==> src/rtl/cache_pkg.sv <==
// Shared types and derived geometry for the direct-mapped write-through cache.
package cache_pkg;

    typedef enum logic [1:0] {
        IDLE   = 2'd0,
        LOOKUP = 2'd1,
        FILL   = 2'd2
    } state_t;

    localparam int CNT_W = 16;

    function automatic int tag_bits(input int addr_width, input int index_bits);
        return addr_width - index_bits;
    endfunction

    function automatic int num_lines(input int index_bits);
        return 1 << index_bits;
    endfunction

    function automatic logic [CNT_W-1:0] sat_inc(input logic [CNT_W-1:0] v);
        return (v == '1) ? v : v + 1'b1;
    endfunction

endpackage

==> src/rtl/cache_controller_if.sv <==
// CPU request/response and RAM bus; master = CPU/RAM side, slave = cache controller.
interface cache_controller_if #(
    parameter int DATA_WIDTH = 32,
    parameter int ADDR_WIDTH = 16
);
    logic                  cpu_req_valid;
    logic                  cpu_req_we;
    logic [ADDR_WIDTH-1:0] cpu_req_addr;
    logic [DATA_WIDTH-1:0] cpu_req_wdata;
    logic                  cpu_req_ready;
    logic                  cpu_resp_valid;
    logic [DATA_WIDTH-1:0] cpu_resp_rdata;
    logic                  mem_wr_en;
    logic                  mem_rd_en;
    logic [ADDR_WIDTH-1:0] mem_addr;
    logic [DATA_WIDTH-1:0] mem_w_data;
    logic [DATA_WIDTH-1:0] mem_r_data;

    modport master (
        output cpu_req_valid, cpu_req_we, cpu_req_addr, cpu_req_wdata, mem_r_data,
        input  cpu_req_ready, cpu_resp_valid, cpu_resp_rdata,
        input  mem_wr_en, mem_rd_en, mem_addr, mem_w_data
    );

    modport slave (
        input  cpu_req_valid, cpu_req_we, cpu_req_addr, cpu_req_wdata, mem_r_data,
        output cpu_req_ready, cpu_resp_valid, cpu_resp_rdata,
        output mem_wr_en, mem_rd_en, mem_addr, mem_w_data
    );
endinterface

==> src/rtl/cache_tag_store.sv <==
// Valid + tag arrays in flops: async hit lookup, single-line fill, flush-all.
// Zero-cycle lookup; fill/flush take effect at the clock edge; flush beats fill.
module cache_tag_store
    import cache_pkg::*;
#(
    parameter int ADDR_WIDTH = 16,
    parameter int INDEX_BITS = 6
) (
    input  logic                  clk,
    input  logic                  rst_n,
    input  logic [ADDR_WIDTH-1:0] i_addr,
    input  logic                  i_fill,
    input  logic                  i_flush,
    output logic                  o_hit
);
    localparam int TAG_BITS  = tag_bits(ADDR_WIDTH, INDEX_BITS);
    localparam int NUM_LINES = num_lines(INDEX_BITS);

    logic [NUM_LINES-1:0] r_valid;
    logic [TAG_BITS-1:0]  r_tag [NUM_LINES];
    logic [INDEX_BITS-1:0] w_idx;
    logic [TAG_BITS-1:0]   w_tag;

    assign w_idx = i_addr[INDEX_BITS-1:0];
    assign w_tag = i_addr[ADDR_WIDTH-1:INDEX_BITS];
    assign o_hit = r_valid[w_idx] && (r_tag[w_idx] == w_tag);

    always_ff @(posedge clk or negedge rst_n) begin
        if (!rst_n) begin
            r_valid <= '0;
            for (int i = 0; i < NUM_LINES; i++) r_tag[i] <= '0;
        end else if (i_flush) begin
            r_valid <= '0;
        end else if (i_fill) begin
            r_valid[w_idx] <= 1'b1;
            r_tag[w_idx]   <= w_tag;
        end
    end
endmodule

==> src/rtl/cache_controller.sv <==
// Direct-mapped, write-through, no-write-allocate cache, one word per line, one request in flight.
// Hit/write respond 1 cycle after accept, read miss 2 cycles; ready only in IDLE without a flush.
module cache_controller
    import cache_pkg::*;
#(
    parameter int DATA_WIDTH = 32,
    parameter int ADDR_WIDTH = 16,
    parameter int INDEX_BITS = 6
) (
    input  logic             clk,
    input  logic             rst_n,
    cache_controller_if.slave bus,
    input  logic             inv_all,
    output logic [CNT_W-1:0] hit_cnt,
    output logic [CNT_W-1:0] miss_cnt
);
    localparam int NUM_LINES = num_lines(INDEX_BITS);

    state_t                r_state;
    logic                  r_we;
    logic [ADDR_WIDTH-1:0] r_addr;
    logic [DATA_WIDTH-1:0] r_wdata;
    logic [DATA_WIDTH-1:0] r_data [NUM_LINES];
    logic [CNT_W-1:0]      r_hit_cnt;
    logic [CNT_W-1:0]      r_miss_cnt;

    logic                  w_hit;
    logic                  w_flush;
    logic                  w_fill;
    logic [INDEX_BITS-1:0] w_idx;

    assign w_idx   = r_addr[INDEX_BITS-1:0];
    assign w_flush = (r_state == IDLE) && inv_all;
    assign w_fill  = (r_state == FILL);

    cache_tag_store #(
        .ADDR_WIDTH (ADDR_WIDTH),
        .INDEX_BITS (INDEX_BITS)
    ) u_tags (
        .clk     (clk),
        .rst_n   (rst_n),
        .i_addr  (r_addr),
        .i_fill  (w_fill),
        .i_flush (w_flush),
        .o_hit   (w_hit)
    );

    always_ff @(posedge clk or negedge rst_n) begin
        if (!rst_n) begin
            r_state    <= IDLE;
            r_we       <= 1'b0;
            r_addr     <= '0;
            r_wdata    <= '0;
            r_hit_cnt  <= '0;
            r_miss_cnt <= '0;
        end else begin
            case (r_state)
                IDLE: begin
                    if (!inv_all && bus.cpu_req_valid) begin
                        r_we    <= bus.cpu_req_we;
                        r_addr  <= bus.cpu_req_addr;
                        r_wdata <= bus.cpu_req_wdata;
                        r_state <= LOOKUP;
                    end
                end
                LOOKUP: begin
                    if (w_hit) r_hit_cnt  <= sat_inc(r_hit_cnt);
                    else       r_miss_cnt <= sat_inc(r_miss_cnt);
                    r_state <= (!r_we && !w_hit) ? FILL : IDLE;
                end
                FILL:    r_state <= IDLE;
                default: r_state <= IDLE;
            endcase
        end
    end

    // Data array needs no reset: a line is only read once its valid bit is set.
    always_ff @(posedge clk) begin
        if (r_state == LOOKUP && r_we && w_hit) r_data[w_idx] <= r_wdata;
        else if (w_fill)                        r_data[w_idx] <= bus.mem_r_data;
    end

    always_comb begin
        bus.cpu_req_ready  = (r_state == IDLE) && !inv_all;
        bus.cpu_resp_valid = 1'b0;
        bus.cpu_resp_rdata = '0;
        bus.mem_wr_en      = 1'b0;
        bus.mem_rd_en      = 1'b0;
        bus.mem_addr       = '0;
        bus.mem_w_data     = '0;
        case (r_state)
            LOOKUP: begin
                if (r_we) begin
                    bus.mem_wr_en      = 1'b1;
                    bus.mem_addr       = r_addr;
                    bus.mem_w_data     = r_wdata;
                    bus.cpu_resp_valid = 1'b1;
                end else if (w_hit) begin
                    bus.cpu_resp_valid = 1'b1;
                    bus.cpu_resp_rdata = r_data[w_idx];
                end else begin
                    bus.mem_rd_en = 1'b1;
                    bus.mem_addr  = r_addr;
                end
            end
            FILL: begin
                bus.cpu_resp_valid = 1'b1;
                bus.cpu_resp_rdata = bus.mem_r_data;
            end
            default: ;
        endcase
    end

    assign hit_cnt  = r_hit_cnt;
    assign miss_cnt = r_miss_cnt;
endmodule
==> src/flat_wrapper.sv <==
// flat-port wrapper written by rule: the top's interface ports become plain ports
module cache_controller_flat import cache_pkg::*;
#(
    parameter int DATA_WIDTH = 32,
    parameter int ADDR_WIDTH = 16,
    parameter int INDEX_BITS = 6
)
  (clk, rst_n, inv_all, hit_cnt, miss_cnt, bus_cpu_req_valid, bus_cpu_req_we, bus_cpu_req_addr, bus_cpu_req_wdata, bus_mem_r_data, bus_cpu_req_ready, bus_cpu_resp_valid, bus_cpu_resp_rdata, bus_mem_wr_en, bus_mem_rd_en, bus_mem_addr, bus_mem_w_data);
  cache_controller_if #(.DATA_WIDTH(DATA_WIDTH), .ADDR_WIDTH(ADDR_WIDTH)) bus_i ();
  input  logic clk;
  input  logic rst_n;
  input  logic inv_all;
  output logic [CNT_W-1:0] hit_cnt;
  output logic [CNT_W-1:0] miss_cnt;
  input wire logic [$bits(bus_i.cpu_req_valid)-1:0] bus_cpu_req_valid;
  input wire logic [$bits(bus_i.cpu_req_we)-1:0] bus_cpu_req_we;
  input wire logic [$bits(bus_i.cpu_req_addr)-1:0] bus_cpu_req_addr;
  input wire logic [$bits(bus_i.cpu_req_wdata)-1:0] bus_cpu_req_wdata;
  input wire logic [$bits(bus_i.mem_r_data)-1:0] bus_mem_r_data;
  output wire logic [$bits(bus_i.cpu_req_ready)-1:0] bus_cpu_req_ready;
  output wire logic [$bits(bus_i.cpu_resp_valid)-1:0] bus_cpu_resp_valid;
  output wire logic [$bits(bus_i.cpu_resp_rdata)-1:0] bus_cpu_resp_rdata;
  output wire logic [$bits(bus_i.mem_wr_en)-1:0] bus_mem_wr_en;
  output wire logic [$bits(bus_i.mem_rd_en)-1:0] bus_mem_rd_en;
  output wire logic [$bits(bus_i.mem_addr)-1:0] bus_mem_addr;
  output wire logic [$bits(bus_i.mem_w_data)-1:0] bus_mem_w_data;
  assign bus_i.cpu_req_valid = bus_cpu_req_valid;
  assign bus_i.cpu_req_we = bus_cpu_req_we;
  assign bus_i.cpu_req_addr = bus_cpu_req_addr;
  assign bus_i.cpu_req_wdata = bus_cpu_req_wdata;
  assign bus_i.mem_r_data = bus_mem_r_data;
  assign bus_cpu_req_ready = bus_i.cpu_req_ready;
  assign bus_cpu_resp_valid = bus_i.cpu_resp_valid;
  assign bus_cpu_resp_rdata = bus_i.cpu_resp_rdata;
  assign bus_mem_wr_en = bus_i.mem_wr_en;
  assign bus_mem_rd_en = bus_i.mem_rd_en;
  assign bus_mem_addr = bus_i.mem_addr;
  assign bus_mem_w_data = bus_i.mem_w_data;
  cache_controller #(.DATA_WIDTH(DATA_WIDTH), .ADDR_WIDTH(ADDR_WIDTH), .INDEX_BITS(INDEX_BITS)) u_core (.clk(clk), .rst_n(rst_n), .bus(bus_i), .inv_all(inv_all), .hit_cnt(hit_cnt), .miss_cnt(miss_cnt));
endmodule
==> config.mk <==
export PLATFORM = asap7
export DESIGN_NAME = cache_controller_flat
export DESIGN_NICKNAME = d
export VERILOG_FILES = /design/src/rtl/cache_pkg.sv /design/src/rtl/cache_controller_if.sv /design/src/rtl/cache_tag_store.sv /design/src/rtl/cache_controller.sv /design/src/flat_wrapper.sv
export SDC_FILE = /design/constraint.sdc
export NUM_CORES = 2
export LEC_CHECK = 0
export BUFFER_PORTS_ARGS = -buffer_cell BUFx2_ASAP7_75t_R
export CORE_MARGIN = 1
export CORE_UTILIZATION = 61
export CORNER = TC
export CTS_BUF_LIST = BUFx4_ASAP7_75t_R BUFx8_ASAP7_75t_R
export CTS_CLUSTER_DIAMETER = 10
export DETAILED_ROUTE_END_ITERATION = 10
export PLACE_DENSITY = 0.8
export RECOVER_POWER = 100
export SETUP_SLACK_MARGIN = 10.0
export SKIP_CTS_REPAIR_TIMING = 1
export SLEW_MARGIN = 20
export SYNTH_ARGS = -nofsm -noshare
export SYNTH_HDL_FRONTEND = slang
export SYNTH_HIERARCHICAL = 1
export SYNTH_MINIMUM_KEEP_SIZE = 0
export SYNTH_SLANG_ARGS = --single-unit
==> constraint.sdc <==
# times in ps, capacitances in fF
create_clock -name clk -period 1481 [get_ports clk]
set_clock_uncertainty 20 [all_clocks]
set_input_delay 74.05 -clock clk [delete_from_list [all_inputs] [get_ports clk]]
set_output_delay 74.05 -clock clk [all_outputs]
set_load 1 [all_outputs]
==> impl_metrics.py <==
metrics = {
    "placement": {
        "gp_congestion": 0.624,
        "hpwlAfterDp_um": 33200,
        "buffer_ports.inserted": 200,
        "place.detailed.instances": 13900,
    },
    "sta": {
        "timing.final.setup_violations": 0,
        "rsz_0062_raised_after_global_routing": "false",
        "timing_hold_violations_final": 0,
        "final_period_minus_worst_setup_slack_ps": 1324,
        "setup_tns_ps": 0,
        "fin_crit_sh": 0.894,
        "max_slew_margin": -0.310,
        "worstMarginPinSlew_ps": 419,
        "max_freq_mhz": 755,
        "slew_viol_final": 1219,
    },
    "power_and_ir_drop": {
        "power.share.sequential": 0.446,
        "p_comb_frac": 0.283,
        "clkPwrFrac": 0.271,
        "internal_power_uw": 4930,
        "max-vdd-ir-drop_mv": 1.41,
        "fraction_of_power_spent_switching_nets": 0.309,
        "leakagePower_uw": 1.82,
        "totalPowerFinal_uw": 7130,
        "power_switching_uw": 2200,
        "pwr_density_cell_nw_per_um2": 3540,
    },
    "cells_and_area": {
        "drive_above_1_share": 0.343,
        "antenna_fix_cells": 0,
        "final_nets": 14000,
        "layout-area-overhead-vs-synth_pct": 5.17,
        "final_cell_mix": "NAND2x1 (2443), OA21x2 (2347), DFFHQNx1 (2048), AO21x1 (888)",
        "final_cells": 14800,
        "finalCoreUtilization": 0.643,
        "layout.cells.most_common": "NAND2x1",
    },
    "setup_path": {
        "critical_path.most_common_cell": "BUFx2",
        "cp_cell_sequence": "INVx8 > BUFx2 > NOR2x1 > NAND2x1 > BUFx2 > OAI22x1 > OR4x1 > AOI22x1 > AND5x1 > XOR2x1 > AND5x1 > AND4x1 > INVx1 > OR3x1 > OA21x2 > BUFx2 > OR3x1 > BUFx2 > NAND2x1 > OA21x2",
        "path_class": "flip-flop to flip-flop",
        "critical_path_arrival_ps": 1423,
        "cp_slowest_stage_delay_ps": 121,
        "critPathMaxFanout": 48,
        "crit_slowest_cell": "BUFx2",
        "crit_path_end_kind": "flip-flop",
        "setup.worst_path.start_class": "flip-flop",
        "critPathRequiredTime_ps": 1580,
    },
    "clock_network": {
        "clk_latency_ps": 141,
        "tritoncts": "built",
        "htree_levels": 5,
        "tritoncts.num_buffers": 332,
        "clockRootBuffer": "BUFx8",
        "cts.reportedPaths.clkPinSlew_ps": 15,
        "cts_sinks": 2835,
        "clockBufferDepth": 4,
    },
    "routing": {
        "routed_length_on_m2_um": 15800,
        "route.detailed.wl_per_inst_um": 3.78,
        "vias_per_cell": 9.49,
        "drt-initial-drc-count": 3496,
        "route.detailed.drc": 0,
        "detail_route.wirelength_um": 55900,
        "ant_nets": 0,
        "dr_wl_m4_um": 11200,
        "routed-via-count": 140000,
        "detailedRoute.firstPassIterationCount": 5,
        "detailroute.wirelength.m3_um": 26200,
    },
    "floorplanning": {
        "io_pins": 201,
        "chipHeight_um": 58.0,
        "dieWidth_um": 58.0,
        "floorplan.die_area_sq_um": 3360,
        "core_region_area_sq_um": 3130,
        "initial_utilization": 0.612,
        "fp-row-count": 207,
    },
    "synth": {
        "ys_ff_latch": 2835,
        "mappedNetlistArea_sq_um": 1910,
        "yosysWarningCount": 34,
        "synth.avg_cell_area_sq_um": 0.143,
        "netlist_instances": 13400,
        "synth_flop_cell": "DFFHQNx1",
        "synth-async-reset-ratio": 0.278,
        "sequential_cell_area_fraction_in_the_yosys_report": 0.468,
        "netlist-cell-type-count": 48,
    },
    "run": {
        "cap_violations": 0,
    },
    "global_route": {
        "grt_max_degree": 128,
        "gr-total-overflow": 0,
        "global_route.usage.total": 0.190,
        "wire_length_of_the_first_global_routing_pass_um": 77500,
        "grt_pass1_vias": 119000,
    },
    "status": {
        "status": "finished with violations",
        "failed_checks": "max-slew violations",
    },
    "min_path": {
        "min_path_type": "input pin to flip-flop",
    },
}
==> area by class of cell <==
type	instances	area, sq um
clock buffer	533	84.8
clock inverter	60	4.04
tie	787	34.4
inverter	300	13.7
sequential	2835	896
multi-input combinational	8864	894
fill	14400	1110
timing repair buffer	784	67.0
tap	623	18.2
==> path summary, 6_finish.rpt <==
kind                                               start                  endpoint  slack, ps  depth (start not counted)
max in group asynchronous                          rst_n   u_core/u_tags/r_tag[73]        743                         11
worst max register to register          u_core/r_addr[0]     u_core/r_data[15][16]        157                         20
worst max-delay path                    u_core/r_addr[0]     u_core/r_data[15][16]        157                         20
worst min register to register  u_core/u_tags/r_valid[0]  u_core/u_tags/r_valid[0]         37                          1
min in group asynchronous                          rst_n   u_core/u_tags/r_tag[91]         44                          5
worst min-delay path                   bus_mem_r_data[0]       u_core/r_data[6][0]         12                          3
==> worst max-delay path, delay by kind of cell (launching register included) <==
family / cells / cell delay, ps
xor+xnor: 1 / 24
buf+inv: 6 / 446
flops: 1 / 85
compound gates: 4 / 176
simple gates: 9 / 439
==> power groups by stage <==
stage | Combinational [uW] | Clock (uW) | Sequential (uW)
2_1_floorplan | 1630 | 0 | 3210
5_1_grt | 2060 | 1990 | 3200
3_3_place_gp | 1910 | 0 | 3230
4_1_cts | 1940 | 1910 | 3180
6_report | 2020 | 1930 | 3180
3_5_place_dp | 1930 | 0 | 3240
==> cells in the mapped netlist, types with 6 or more instances <==
cell,n,area (sq um)
AND2x2,341,29.8
AND3x1,53,4.64
AND4x1,43,4.39
AO21x1,909,79.5
AO221x1,48,7.00
AO222x2,21,3.67
AO22x1,46,6.04
AO32x1,74,8.63
AOI21x1,59,6.88
AOI22x1,12,1.75
BUFx2,1045,76.2
BUFx3,302,26.4
BUFx4f,10,1.17
BUFx6f,38,5.54
DFFASRHQNx1,787,298
DFFHQNx1,2048,597
INVx1,295,12.9
NAND2x1,2443,214
NAND2x2,7,1.02
NOR2x1,628,54.9
OA211x2,203,23.7
OA21x2,2347,240
OA222x2,87,15.2
OA22x2,273,39.8
OA31x2,13,2.84
OA33x2,43,6.27
OAI21x1,108,12.6
OAI22x1,482,70.3
OR2x2,74,6.47
OR3x1,301,26.3
OR4x1,192,19.6
OR5x1,6,0.700
XNOR2x2,27,4.33
==> metrics by stage <==
step / hold slack [ps] / instance area, sq um / setup WS, ps
after detailed placement: 36.4 / 1900 / 339
after global routing: 1.16 / 2010 / 152
after global placement: 36.2 / 1900 / 346
after floorplan: 32.9 / 1950 / 602
after CTS: -95.7 / 1990 / 321
final: 12.2 / 2010 / 157
==> cells by family (layout without fill, tap and decap cells) <==
logic type	count (synthesis)	count (layout)	synth area share
simple gates	4099	4099	0.190
compound gates	4737	4737	0.275
other cells	2	787	0.0000457
xor+xnor	28	28	0.00236
flops	2835	2835	0.468
buf+inv	1698	1677	0.0645
==> sequential cells by signal, indices dropped and copies added, names as in the netlist <==
signal	count
u_core/hit_cnt	16
u_core/miss_cnt	16
u_core/r_addr	16
u_core/r_data	2048
u_core/r_state	2
u_core/r_wdata	32
u_core/r_we	1
u_core/u_tags/r_tag	640
u_core/u_tags/r_valid	64
==> per-layer routing <==
| layer | vias up | part of all wire | GRT usage |
|---|---|---|---|
| M6 | 6 | 0.0021 | 0.00201 |
| M7 | - | 0.00041 | 0.000524 |
| M1 | 46300 | - | - |
| M5 | 61 | 0.044 | 0.0511 |
| M2 | 77100 | 0.28 | 0.423 |
| M4 | 1746 | 0.20 | 0.0837 |
| M3 | 15100 | 0.47 | 0.375 |
(Power assumes the default switching activity.)
